<file path="config.mk">
export PLATFORM = asap7
export DESIGN_NAME = i2c_dac_transmitter
export DESIGN_NICKNAME = d
export VERILOG_FILES = /design/src/rtl/i2c_pkg.sv /design/src/rtl/i2c_tick_gen.sv /design/src/rtl/i2c_dac_transmitter.sv
export SDC_FILE = /design/constraint.sdc
export NUM_CORES = 1
export LEC_CHECK = 0
export ABC_AREA = 1
export BUFFER_PORTS_ARGS = -buffer_cell BUFx2_ASAP7_75t_R
export CAP_MARGIN = 15
export CORE_ASPECT_RATIO = 0.9
export CORE_UTILIZATION = 55
export CORNER = TC
export DETAILED_ROUTE_END_ITERATION = 7
export PLACE_DENSITY_LB_ADDON = 0.12
export SLEW_MARGIN = 20
export SYNTH_ARGS = -nofsm -noshare
export SYNTH_HDL_FRONTEND = slang
export SYNTH_SLANG_ARGS = --single-unit
</file>
<file path="constraint.sdc">
# times in ps, capacitances in fF
create_clock -name clk -period 810 [get_ports clk]
set_clock_uncertainty 10 [all_clocks]
set_input_delay 162 -clock clk [delete_from_list [all_inputs] [get_ports clk]]
set_output_delay 162 -clock clk [all_outputs]
set_load 5 [all_outputs]
</file>
<file path="src/rtl/i2c_pkg.sv">
// Shared types and constants for the I2C write path to the external DAC.
// Holds the FSM state encoding, quarter-phase names and the bus-drive decode.
package i2c_pkg;

    typedef enum logic [3:0] {
        ST_IDLE,
        ST_START,
        ST_ADDR,
        ST_ACK1,
        ST_CTRL,
        ST_ACK2,
        ST_DATA,
        ST_ACK3,
        ST_STOP
    } state_t;

    localparam logic [1:0] Q0 = 2'd0;
    localparam logic [1:0] Q1 = 2'd1;
    localparam logic [1:0] Q2 = 2'd2;
    localparam logic [1:0] Q3 = 2'd3;

    localparam int SYMBOLS_PER_WRITE = 29;
    localparam int TICKS_PER_SYMBOL  = 4;

    // Returns {scl_low, sda_low} for a given symbol, quarter and data bit.
    function automatic logic [1:0] bus_drive(state_t st, logic [1:0] qtr, logic bit_val);
        logic scl_low;
        logic sda_low;
        scl_low = 1'b0;
        sda_low = 1'b0;
        case (st)
            ST_START: sda_low = (qtr >= Q2);
            ST_ADDR, ST_CTRL, ST_DATA: begin
                scl_low = (qtr <= Q1);
                sda_low = ~bit_val;
            end
            ST_ACK1, ST_ACK2, ST_ACK3: scl_low = (qtr <= Q1);
            ST_STOP: begin
                scl_low = (qtr <= Q1);
                sda_low = (qtr != Q3);
            end
            default: begin
                scl_low = 1'b0;
                sda_low = 1'b0;
            end
        endcase
        return {scl_low, sda_low};
    endfunction

endpackage

</file>
<file path="src/rtl/i2c_tick_gen.sv">
// SCL quarter-period divider: one-cycle tick every CLK_DIV clocks while enabled.
// Counter restarts from zero whenever the enable drops, so each frame starts aligned.
module i2c_tick_gen #(
    parameter int CLK_DIV = 25
) (
    input  logic clk,
    input  logic reset,
    input  logic en,
    output logic tick
);

    localparam logic [15:0] LAST = 16'(CLK_DIV - 1);

    logic [15:0] cnt_q;

    always_ff @(posedge clk) begin
        if (reset || !en) begin
            cnt_q <= '0;
        end else if (cnt_q == LAST) begin
            cnt_q <= '0;
        end else begin
            cnt_q <= cnt_q + 16'd1;
        end
    end

    assign tick = en && (cnt_q == LAST);

endmodule

</file>
<file path="src/rtl/i2c_dac_transmitter.sv">
// Single-write I2C master for the waveform DAC: START, addr+W, control, sample, STOP.
// Open-drain SCL/SDA are driven through registered output enables only.
module i2c_dac_transmitter
    import i2c_pkg::*;
#(
    parameter int         CLK_DIV   = 25,
    parameter logic [6:0] DAC_ADDR  = 7'h48,
    parameter logic [7:0] CTRL_BYTE = 8'h40
) (
    input  logic       clk,
    input  logic       reset,
    input  logic [7:0] sample,
    input  logic       sample_valid,
    output logic       sample_ready,
    output logic       scl_oe,
    output logic       sda_oe,
    input  logic       sda_in,
    output logic       busy,
    output logic       ack_error
);

    state_t     state_q, state_d;
    logic [1:0] qtr_q, qtr_d;
    logic [2:0] bit_q, bit_d;
    logic [7:0] sample_q;
    logic       busy_q, ready_q, ack_err_q, ack_samp_q;
    logic       scl_oe_q, sda_oe_q;
    logic       tick, accept, ack_slot_q2_end;
    logic [7:0] tx_byte_d;

    i2c_tick_gen #(.CLK_DIV(CLK_DIV)) u_tick (
        .clk   (clk),
        .reset (reset),
        .en    (busy_q),
        .tick  (tick)
    );

    assign accept = sample_valid && ready_q;
    assign ack_slot_q2_end = tick && (qtr_q == Q2) &&
                             (state_q == ST_ACK1 || state_q == ST_ACK2 || state_q == ST_ACK3);

    always_comb begin
        state_d = state_q;
        qtr_d   = qtr_q;
        bit_d   = bit_q;
        if (state_q == ST_IDLE) begin
            if (accept) begin
                state_d = ST_START;
                qtr_d   = Q0;
                bit_d   = 3'd7;
            end
        end else if (tick) begin
            if (qtr_q != Q3) begin
                qtr_d = qtr_q + 2'd1;
            end else begin
                qtr_d = Q0;
                bit_d = bit_q - 3'd1;
                case (state_q)
                    ST_START: begin
                        state_d = ST_ADDR;
                        bit_d   = 3'd7;
                    end
                    ST_ADDR: if (bit_q == 3'd0) state_d = ST_ACK1;
                    ST_CTRL: if (bit_q == 3'd0) state_d = ST_ACK2;
                    ST_DATA: if (bit_q == 3'd0) state_d = ST_ACK3;
                    // A NACK seen in this slot skips the rest of the frame.
                    ST_ACK1: begin
                        state_d = ack_err_q ? ST_STOP : ST_CTRL;
                        bit_d   = 3'd7;
                    end
                    ST_ACK2: begin
                        state_d = ack_err_q ? ST_STOP : ST_DATA;
                        bit_d   = 3'd7;
                    end
                    ST_ACK3: state_d = ST_STOP;
                    ST_STOP: state_d = ST_IDLE;
                    default: state_d = ST_IDLE;
                endcase
            end
        end
    end

    always_comb begin
        case (state_d)
            ST_ADDR: tx_byte_d = {DAC_ADDR, 1'b0};
            ST_CTRL: tx_byte_d = CTRL_BYTE;
            ST_DATA: tx_byte_d = sample_q;
            default: tx_byte_d = 8'hFF;
        endcase
    end

    always_ff @(posedge clk) begin
        if (reset) begin
            state_q    <= ST_IDLE;
            qtr_q      <= Q0;
            bit_q      <= 3'd7;
            busy_q     <= 1'b0;
            ready_q    <= 1'b1;
            ack_err_q  <= 1'b0;
            ack_samp_q <= 1'b0;
            scl_oe_q   <= 1'b0;
            sda_oe_q   <= 1'b0;
        end else begin
            state_q    <= state_d;
            qtr_q      <= qtr_d;
            bit_q      <= bit_d;
            busy_q     <= (state_d != ST_IDLE);
            ready_q    <= (state_d == ST_IDLE);
            {scl_oe_q, sda_oe_q} <= bus_drive(state_d, qtr_d, tx_byte_d[bit_d]);
            // ack_samp_q marks the first cycle of an ACK slot's q3.
            ack_samp_q <= ack_slot_q2_end;
            if (accept) begin
                ack_err_q <= 1'b0;
            end else if (ack_samp_q && sda_in) begin
                ack_err_q <= 1'b1;
            end
        end
    end

    always_ff @(posedge clk) begin
        if (accept) begin
            sample_q <= sample;
        end
    end

    assign sample_ready = ready_q;
    assign busy         = busy_q;
    assign ack_error    = ack_err_q;
    assign scl_oe       = scl_oe_q;
    assign sda_oe       = sda_oe_q;

endmodule

</file>
After elaboration in Yosys (flattened, before gate mapping)
Index checks and enable logic that the tools add are counted.
{"block": "totals", "ff_bits": 39, "inputBits": 12, "out_inout_bits": 5, "word_cells": 80}
{"block": "op_classes", "n_addsub": 3, "n_lt_le_gt_ge": 3, "n_eq_ne": 19, "muxes": 23, "n_bitwise": 2, "reduce_logical": 19}
{"op": "$mux 4", "n": 9}
{"op": "$eq 4x3->1 const B", "n": 8}
{"op": "$pmux 4 s7", "n": 1}
{"op": "$pmux 8 s3", "n": 1}
{"op": "$add 16x1->16 const B", "n": 1}
{"op": "$eq 16x5->1 const B", "n": 1}
{"op": "$eq 4x2->1 const B", "n": 4}
{"op": "$mux 3", "n": 5}
{"op": "$eq 4x1->1 const B", "n": 2}
{"op": "$logic_not 4->1", "n": 2}
{"op": "$mux 2", "n": 4}
{"op": "$reduce_or 7->1", "n": 1}
{"op": "$reduce_or 2->1", "n": 3}
{"op": "$reduce_or 3->1", "n": 2}
{"op": "$logic_and 1x1->1", "n": 5}
{"op": "$eq 4x4->1 const B", "n": 1}
{"op": "$lt 3x4->1 const B", "n": 1}
{"op": "$ne 2x2->1 const B", "n": 2}
{"op": "$reduce_bool 4->1", "n": 1}
{"op": "$bmux 1 s3", "n": 1}
{"op": "$logic_not 3->1", "n": 1}
{"op": "$logic_or 1x1->1", "n": 3}
{"op": "$pmux 1 s3", "n": 1}
{"op": "$sub 3x1->3 const B", "n": 1}
{"op": "7 further kinds", "n": 8}

Logic depth before layout (Yosys ltp)
Gate-level depths: netlist of the first run.
{"block": "logic_depth", "word_depth": 12, "ltp_mapped": 15, "ltp_nobuf": 15}

By module
Synthesis of the first run repeated with hierarchy kept, for this count alone.
{"block": "hier_totals", "cells_unflattened": 318, "hier_area_um2": 39.337}
{"mod": "i2c_dac_transmitter", "instances": 1, "cells_per_inst": 185, "area_each_um2": 22.409, "seq_area_each_um2": 6.707}
{"mod": "i2c_tick_gen", "instances": 1, "cells_per_inst": 133, "area_each_um2": 16.927, "seq_area_each_um2": 4.666}

Least setup slack after synthesis of the first run
OpenSTA, ideal clock, no wires.
{"block": "synth_timing", "path_kind": "input to register", "startpoint": "in sample_valid", "endpoint": "reg scl_oe_q (netlist: scl_oe)", "setup_time_ps": 20.1, "arrival_time_ps": 406.9, "required_ps": 779.9, "path_slack_ps": 373.0, "cell_stages": 10, "n_path_buf": 0, "cell_sequence": "INVx1 > NOR2x1 > INVx2 > NOR2x2 > AOI21x1 > NAND2x2 > AOI21x1 > AOI22x1 > NAND2x1 > OA211x2"}
{"block": "synth_between", "elab_chain_cells": 7, "elab_cells_between_ends": 16, "cone_classes": "order compare: 1; eq/ne: 7; mux: 4; bitwise: 1; reduce/logical: 3"}
{"item": "from (decl)", "line_no": "i2c_dac_transmitter.sv:13", "source": "input logic sample_valid,"}
{"item": "$logic_and 1x1->1 *", "line_no": "i2c_dac_transmitter.sv:38", "source": "assign accept = sample_valid && ready_q;"}
{"item": "$mux 4", "line_no": "i2c_dac_transmitter.sv:47", "source": "if (accept) begin"}
{"item": "$mux 4", "line_no": "i2c_dac_transmitter.sv:46", "source": "if (state_q == ST_IDLE) begin"}
{"item": "$eq 4x4->1, or another cell as far along", "line_no": "i2c_pkg.sv:31", "source": "case (st)"}
{"item": "$reduce_or 7->1 (no source line)"}
{"item": "$not 1->1 (no source line)"}
{"item": "$reduce_or 2->1 (no source line)"}
{"item": "to (signal assigned)", "line_no": "i2c_dac_transmitter.sv:109", "source": "{scl_oe_q, sda_oe_q} <= bus_drive(state_d, qtr_d, tx_byte_d[bit_d]);"}
{"item": "to (decl)", "line_no": "i2c_dac_transmitter.sv:27", "source": "logic scl_oe_q, sda_oe_q;"}
Mark *: on every way between the ends. The rest lies on a longest branch, timed or not.
A chain may end at the register's enable or synchronous reset.

Worst setup path in the final report of the first run
{"block": "layout_timing", "startpoint": "in sample_valid", "endpoint": "reg sda_oe_q (netlist: sda_oe)"}
{"block": "layout_between", "elab_chain_cells": 9, "elab_cells_between_ends": 20, "cone_classes": "order compare: 1; eq/ne: 6; mux: 10; bitwise: 1; reduce/logical: 2"}
{"item": "$logic_and 1x1->1 *", "line_no": "i2c_dac_transmitter.sv:38"}
{"item": "$mux 4", "line_no": "i2c_dac_transmitter.sv:47"}
{"item": "$mux 4", "line_no": "i2c_dac_transmitter.sv:46"}
{"item": "$eq 4x3->1 or $eq 4x2->1 (tied branches)", "line_no": "i2c_pkg.sv:31, i2c_dac_transmitter.sv:84"}
{"item": "$pmux 8 s3", "line_no": "i2c_dac_transmitter.sv:84", "source": "case (state_d)"}
{"item": "$bmux 1 s3", "line_no": "i2c_dac_transmitter.sv:109"}
{"item": "$mux 1 (implied by the code)", "line_no": "i2c_dac_transmitter.sv:109"}
{"item": "$not 1->1", "line_no": "i2c_pkg.sv:35", "source": "sda_low = ~bit_val;"}
{"item": "$pmux 1 s3 *", "line_no": "i2c_pkg.sv:31"}
{"item": "to (signal assigned)", "line_no": "i2c_dac_transmitter.sv:109"}
{"item": "to (decl)", "line_no": "i2c_dac_transmitter.sv:27"}
Mark *: on every way between the ends. The rest lies on a longest branch, timed or not. The select of a mux whose other input is x is not followed.

==> results of run 1 <==
sequential cells by signal, indices dropped and copies added, names as in the netlist:
name          flops
u_tick.cnt_q     16
sample_ready      1
ack_error         1
busy              1
ack_samp_q        1
scl_oe            1
state_q           4
qtr_q             2
sda_oe            1
sample_q          8
bit_q             3
cells by family after synthesis:
logic type,share of synthesized area (%)
flops,28.8
compound gates,16.6
buf+inv,8.24
simple gates,44.7
xor+xnor,1.63
routing by layer:
layer / up-vias / GRT usage [%] / share of wire, %
M1: 1069 / - / -
M2: 1298 / 17.0 / 46
M3: 70 / 12.6 / 45
M4: 13 / 2.21 / 6.1
M5: 0 / 2.02 / 2.1
M6: 0 / 0 / 0
M7: - / 0 / 0
stage by stage:
stage | worst slack [ps] | util, % | area (sq um)
after global routing | 342 | 61.4 | 42.6
final | 361 | 61.4 | 42.6
after floorplan | 373 | - | 39.4
after detailed placement | 297 | 60.0 | 41.6
after global placement | 302 | 60.0 | 41.6
after CTS | 360 | 61.4 | 42.6
worst min-delay path by stage:
stage             endpoint  cells past startpoint
2_1_floorplan  sample_q[2]                      2
3_3_place_gp   sample_q[2]                      2
3_5_place_dp   sample_q[3]                      2
4_1_cts        sample_q[6]                      2
5_1_grt        sample_q[6]                      2
6_report       sample_q[2]                      2
critical path, cell delays in order:
cell	delay, ps
BUFx2	15
INVx1	10
NOR2x1	57
INVx2	39
NOR2x2	24
AOI21x1	22
NAND2x2	17
AOI21x1	44
AOI22x1	32
NAND2x1	25
OAI21x1	14
AOI21x1	16
cell type report:
cell class	instances	area, sq um	share of cell area (%)
repair buffers	16	1.17	2.74
inverters	53	2.54	5.95
clock buffers	7	0.919	2.16
well taps	58	1.69	3.97
clock inverters	1	0.102	0.240
flip-flops and latches	39	11.4	26.7
multi-input cells	230	24.8	58.2
placed cells by master, fill, tap and decap left out, types with 4 or more instances in the layout:
cell type  netlist  layout
NOR2x1          34      34
NAND2x1         52      52
INVx2            8       8
NAND2x2         15      15
NOR2x2           9       9
AND2x2          13      13
DFFHQNx1        39      39
INVx1           43      43
AOI21x1         15      15
AO21x1          19      19
NAND3x1         13      13
OAI21x1         15      15
BUFx2            3      21
OA21x2           4       4
AND3x1          16      16
Yosys cell counts, types with 8 or more instances:
cell / instances
OAI21x1: 15
INVx2: 8
DFFHQNx1: 39
AOI21x1: 15
NOR2x1: 34
NAND2x2: 15
NOR2x2: 9
NAND2x1: 52
NAND3x1: 13
AND2x2: 13
INVx1: 43
AO21x1: 19
AND3x1: 16
power by group:
group	switching [uW]	total (uW)	internal, uW	leakage [uW]
registers	3.22	63.6	60.4	0.00864
logic	13.1	21.4	8.26	0.0278
clock network	20.8	42.3	21.5	0.00132
total	37.1	127	90.2	0.0377
==> flow_summary.yaml, run 1 <==
status:
  outcome: "complete, no violations"
setup_path:
  worstPathArrival_ps: 479
  required_ps: 841
  ff2ff_path_depth: 10
  crit_path_end_kind: "flop"
  crit_path_start_kind: "primary input"
  cp-startpoint: "sample_valid"
  criticalPathCategory: "in2reg"
  cp_max_fo: 17
  r2r_end: "sda_oe"
  cp-endpoint: "sda_oe"
  r2r_slack_ps: 424
  r2r-start: "sample_ready"
timing:
  slew_headroom_pct: 54.3
  timing.hold.ws_ps: 60.3
  max_clock_freq_mhz: 2230
  hold_violations: 0
  tightest_slew_ps: 146
  period_needed_ps: 449
  rsz0062_at_grt: "no"
  slew_violations: 0
  fin_tns_setup_ps: 0
  min_period_over_period_pct: 55.4
  finalSetupViolations: 0
detailed_routing:
  route.m4.wl_um: 35
  drt-initial-drc-count: 49
  wl_m2_um: 264
  wl_per_cell_um: 1.41
  wirelength_um: 571
  vias: 2450
  avgViaCountPerCell: 6.06
  ant_nets: 0
  drc_errors: 0
  dr.pass1.iters: 3
  wl_m3_um: 258
global_routing:
  grt_usage_pct: 6.95
  grt_pass1_wl_um: 993
  overflow: 0
  grt_pass1_vias: 2247
  grt_max_degree: 18
logic_synthesis:
  syn_avg_cell_area_sq_um: 0.120
  synth.distinct_cells: 39
  yosys.area.top_type: "DFFHQNx1"
  yosys-top-cells-area: "DFFHQNx1 (29%), NAND2x1 (12%), NOR2x1 (7.5%)"
  ys_ff_latch: 39
  synth_area_sq_um: 39.4
  yosys_warnings: 1
  async_flop_share_pct: 0
  synth_nets: 341
  synth_top_area_share_pct: 28.8
  ys.flop_type: "DFFHQNx1"
  synthCells: 329
  seq_area_frac_synth_pct: 28.8
die:
  dieWidth_um: 10.9
  die_h_um: 10.0
  initial_utilization_pct: 56.9
  core-area_sq_um: 69.3
  die_area_sq_um: 110
  boundaryPins: 17
  rows: 29
finish:
  syn_to_final_growth_pct: 8.02
  antennaDiodeCount: 0
  stdcell_count: 404
  fillers: 397
  nNetsFinal: 357
  drive_gt1_share_pct: 26.0
cts:
  root_buffer: "BUFx2"
  htreeDepth: 2
  cts_hold_buf: 0
  cts_buffers: 5
  clkTransAtPathRegs_ps: 40
  cts_tree: "done"
  cts_setup_buffers: 0
  clock-sinks: 39
  cts_resized: 0
  clock_latency_ps: 56
  cts_buffer_depth: 2
power_and_ir_drop:
  p_total_uw: 127
  power.density_nw_per_um2: 2990
  p_leak_uw: 0.0377
  ir_worst_vdd_mv: 1.52
worst_hold_path:
  holdCritStartpoint: "sample_q[2]"
  min_path_type: "reg2reg"
place:
  dp_cells: 396
  port_buffers: 16
  place_congestion: 0.556
  dp_hpwl_um: 470
run:
  drv_cap: 0
Power figures use the tool's default switching activity.
==> run 2: changes to the inputs <==
Clock period 810 ps to 380 ps, I/O delays scaled along.
==> flow_summary.yaml, run 2 (same netlist as run 1, synthesis figures left out) <==
timing:
  min_period_over_period_pct: 96.3
  slew_headroom_pct: 64.2
  slew_violations: 0
  rsz0062_at_grt: "no"
  max_clock_freq_mhz: 2730
  hold_violations: 0
  tightest_slew_ps: 115
  finalSetupViolations: 0
  period_needed_ps: 366
  fin_tns_setup_ps: 0
setup_path:
  ff2ff_path_depth: 14
  cp_max_fo: 3
  cp_slowest_cell: "DFFHQNx1"
  worstPathCellList: "BUFx3 > INVx2 > NAND2x2 > OR4x2 > NOR2x2 > NAND2x2 > NOR2x2 > NAND2x2 > NOR2x2 > NAND2x2 > NOR2x1 > NAND2x1 > XOR2x2 > AND2x2"
  critPathTopFamily: "simple AND/OR/NAND/NOR gates"
  worstPathArrival_ps: 398
  r2r_slack_ps: 14
  criticalPathCategory: "reg2reg"
  crit_buf_inv: 2
  r2r_end: "u_tick.cnt_q[14]"
  crit_path_start_kind: "flop"
  r2r-start: "u_tick.cnt_q[3]"
  required_ps: 412
  cpPeakStageDelay_ps: 68
  crit_path_end_kind: "flop"
  cp_common_cell: "NAND2x2"
detailed_routing:
  vias: 2560
  route.m4.wl_um: 43
  wl_per_cell_um: 1.39
  wl_m2_um: 267
  wl_m3_um: 282
  dr.pass1.iters: 3
  avgViaCountPerCell: 5.93
  drc_errors: 0
  ant_nets: 0
  wirelength_um: 599
  drt-initial-drc-count: 50
finish:
  reg.largest.list: "u_tick.cnt_q x16, sample_q x8, state_q x4"
  antennaDiodeCount: 0
  top_register: "u_tick.cnt_q"
  largest_register_ffs: 16
  drive_gt1_share_pct: 32.1
  nNetsFinal: 385
  finalInstanceArea_sq_um: 44.7
  syn_to_final_growth_pct: 13.4
  post-route-util_pct: 64.5
  final_common_cell: "NAND2x1"
  mostFrequentLayoutCells: "NAND2x1 (52), INVx1 (43), DFFHQNx1 (39)"
place:
  dp_hpwl_um: 491
  place_congestion: 0.557
  port_buffers: 16
  dpl_cell_area_sq_um: 43.4
die:
  boundaryPins: 17
  core-area_sq_um: 69.3
  initial_utilization_pct: 56.9
  rows: 29
  die_area_sq_um: 110
  die_h_um: 10.0
  dieWidth_um: 10.9
cts:
  clock_latency_ps: 54
  root_buffer: "BUFx2"
  cts_hold_buf: 0
  cts_buffers: 5
  cts_buffer_depth: 2
  htreeDepth: 2
  clock-sinks: 39
  cts_tree: "done"
  clkTransAtPathRegs_ps: 37
global_routing:
  grt_pass1_vias: 2460
  grt_max_degree: 17
  grt_pass1_wl_um: 1050
  grt_usage_pct: 7.29
  overflow: 0
worst_hold_path:
  holdPathEnd: "sample_q[7]"
  whs_path_depth: 2
  holdCritStartpoint: "sample[7]"
  min_path_type: "in2reg"
power_and_ir_drop:
  switchingPower_uw: 76.6
  switching_share_pct: 31.4
  sequentialPowerShare_pct: 55.3
  p_leak_uw: 0.0423
  ir_worst_vdd_mv: 1.76
  p_clk_share_pct: 24.3
  p_comb_share_pct: 20.4
  power.density_nw_per_um2: 5450
  internal_power_uw: 167
run:
  drv_cap: 0
status:
  outcome: "complete, no violations"
[run 2: power by group through the flow]
stage	sequential (uW)	combinational, uW	clock (uW)
2_1_floorplan	139	42.0	0
3_3_place_gp	140	49.1	0
3_5_place_dp	140	49.4	0
4_1_cts	135	49.5	60.6
5_1_grt	135	52.4	63.3
6_report	135	49.7	59.2
[run 2: worst max path at each step]
stage	start	end	slack, ps	cells past startpoint
floorplan	u_tick.cnt_q[0]	u_tick.cnt_q[14]	26	13
global placement	u_tick.cnt_q[0]	u_tick.cnt_q[14]	16	13
detailed placement	u_tick.cnt_q[0]	u_tick.cnt_q[14]	10	13
CTS	u_tick.cnt_q[0]	u_tick.cnt_q[14]	7	13
global route	u_tick.cnt_q[3]	u_tick.cnt_q[14]	2	14
finish	u_tick.cnt_q[3]	u_tick.cnt_q[14]	14	14
[run 2: stage by stage]
step / hold WS, ps / total power, uW / instances / setup WS [ps]
6_report: 26.7 / 244 / 432 / 13.9
5_1_grt: 23.0 / 251 / 432 / 2.36
4_1_cts: 25.3 / 245 / 425 / 7.03
3_5_place_dp: 61.2 / 190 / 417 / 9.98
3_3_place_gp: 61.6 / 189 / 417 / 15.9
2_1_floorplan: 59.2 / 181 / 329 / 25.9
[run 2: final cells by class]
class	count	area [sq um]
repair buffers	44	3.62
multi-input cells	230	24.9
clock buffers	6	0.437
fillers	410	24.6
well taps	58	1.69
flip-flops and latches	39	11.4
clock inverters	2	0.146
inverters	53	2.54
[run 2: metal layers]
| layer | vias up | part of all wire, % | global-route usage (%) |
|---|---|---|---|
| M2 | 1352 | 45 | 17.8 |
| M3 | 72 | 47 | 13.8 |
| M1 | 1125 | - | - |
| M6 | 0 | 0 | 0 |
| M7 | - | 0 | 0 |
| M4 | 11 | 7.2 | 2.17 |
| M5 | 0 | 1.0 | 1.48 |
[run 2: timing repair]
item / in CTS / in global routing
gates resized for setup: 0 / 2
setup buffers: 0 / 7
endpoints found under the setup margin: 0 / 2
==> run 3: changes to the inputs <==
Settings changed: ABC_AREA 1 to 0, CORE_UTILIZATION 55 to 54.
==> flow_summary.yaml, run 3 <==
run:
  drv_cap: 0
cts:
  cts_buffer_depth: 2
  root_buffer: "BUFx2"
  clock_latency_ps: 53
  htreeDepth: 2
  clock-sinks: 39
  cts_tree: "done"
  clkTransAtPathRegs_ps: 35
  cts_buffers: 5
setup_path:
  required_ps: 408
  cp_common_cell: "AO32x1"
  critPathTopFamily: "simple AND/OR/NAND/NOR gates"
  cp_max_fo: 6
  crit_path_start_kind: "flop"
  worstPathCellList: "AND4x1 > AND5x2 > NAND2x2 > OR5x1 > AND3x1 > AO32x1 > AO32x1 > AO221x1 > AOI221x1"
  crit_buf_inv: 0
  worstPathArrival_ps: 406
  cpPeakStageDelay_ps: 68
  criticalPathCategory: "reg2reg"
  crit_path_end_kind: "flop"
  cp_slowest_cell: "DFFHQNx1"
logic_synthesis:
  ys.flop_type: "DFFHQNx1"
  ys_ff_latch: 39
  yosys-top-cells-area: "DFFHQNx1 (38%), AO21x1 (6.3%), NOR2x1 (5.2%)"
  synth.distinct_cells: 33
  syn_avg_cell_area_sq_um: 0.127
  synth_area_sq_um: 30.3
  async_flop_share_pct: 0
  synth_top_area_share_pct: 37.5
  synthCells: 239
  yosys.area.top_type: "DFFHQNx1"
  seq_area_frac_synth_pct: 37.5
  synth_nets: 251
  yosys_warnings: 1
  yosysMostFrequentCell: "DFFHQNx1"
  synth_common_cells: "DFFHQNx1 (39), INVx1 (27), AO21x1 (22)"
place:
  port_buffers: 16
  dp_hpwl_um: 413
  dp_cells: 333
  place_congestion: 0.584
  place_ws_ps: -2.50
  dpl_cell_area_sq_um: 35.4
timing:
  timing.hold.ws_ps: 27.4
  finalSetupViolations: 0
  fin_ws_ps: 2.51
  slew_headroom_pct: 80.1
  hold_violations: 0
  max_clock_freq_mhz: 2650
  fin_tns_setup_ps: 0
  period_needed_ps: 377
  rsz0062_at_grt: "yes"
  tightest_slew_ps: 63.7
  slew_violations: 0
  min_period_over_period_pct: 99.3
finish:
  final_common_cell: "BUFx3"
  top_register: "u_tick.cnt_q"
  antennaDiodeCount: 0
  multiInputGateArea_sq_um: 17.4
  nNetsFinal: 309
  mostFrequentLayoutCells: "BUFx3 (41), DFFHQNx1 (39), INVx1 (27)"
  largest_register_ffs: 16
  drive_gt1_share_pct: 38.4
  seq_area_sq_um: 11.4
  reg.largest.list: "u_tick.cnt_q x16, sample_q x8, state_q x4"
  stdcell_count: 349
  fillers: 310
  syn_to_final_growth_pct: 22.6
  finalInstanceArea_sq_um: 37.2
power_and_ir_drop:
  power.density_nw_per_um2: 6290
  p_leak_uw: 0.0387
  ir_worst_vdd_mv: 1.61
die:
  die_h_um: 9.11
  boundaryPins: 17
  rows: 26
  dieWidth_um: 9.90
  die_area_sq_um: 90.2
  core-area_sq_um: 55.0
  initial_utilization_pct: 55.2
global_routing:
  grt_usage_pct: 8.09
  grt_pass1_vias: 2055
  grt_max_degree: 20
  grt_pass1_wl_um: 911
  overflow: 0
detailed_routing:
  wl_per_cell_um: 1.59
  drt-initial-drc-count: 29
  avgViaCountPerCell: 6.48
  vias: 2263
  dr.pass1.iters: 2
  drc_errors: 0
  ant_nets: 0
  wirelength_um: 554
worst_hold_path:
  min_path_type: "in2reg"
status:
  outcome: "complete, no violations"
-- run 3: metrics by stage --
stage          utilization (%)  power, uW
6_report                  67.6        234
5_1_grt                   67.6        240
4_1_cts                   66.6        235
3_5_place_dp              64.4        170
3_3_place_gp              64.4        170
2_1_floorplan                -        162
-- run 3: cells by family after synthesis --
logic type | Yosys count | share of synthesized area [%]
and+or+nand+nor | 105 | 33.0
AOI/OAI and AO/OA | 54 | 20.5
DFF | 39 | 37.5
buffers and inverters | 35 | 5.82
xor gates and xnor gates | 6 | 3.17
-- run 3: worst paths after layout --
kind                                       start               end  slack, ps  cells after the start
worst max-delay path             u_tick.cnt_q[2]            sda_oe          3                      9
worst min-delay path                   sample[2]       sample_q[2]         27                      2
worst max register to register   u_tick.cnt_q[2]            sda_oe          3                      9
worst min register to register  u_tick.cnt_q[13]  u_tick.cnt_q[13]         58                      2
-- run 3: power breakdown --
part / switching [uW] / total (uW) / internal, uW
sequential: 3.50 / 131 / 128
combinational: 18.0 / 34.6 / 16.5
clock: 38.9 / 68.1 / 29.2
total: 60.4 / 234 / 173
-- run 3: cell type report --
type,count,area share [%]
Inverter,27,3.18
Clock buffer,7,1.84
Timing Repair Buffer,59,13.6
Tap cell,52,4.08
Sequential cell,39,30.6
Multi-Input combinational cell,165,46.7
-- run 3: layer usage --
metal / track usage, % / vias up / routed length [um]
M6: 0 / 0 / 0
M3: 14.9 / 106 / 251
M1: - / 944 / -
M2: 19.0 / 1196 / 241
M5: 2.76 / 0 / 15
M4: 2.78 / 17 / 45
M7: 0 / - / 0
-- run 3: timing repair --
item,CTS,global route
setup buffers,5,4
endpoints found under the setup margin,2,2
endpoints found under the hold margin,0,0
hold buffers,0,0
resized for setup,3,6
gates cloned,0,0
pin swaps,6,9
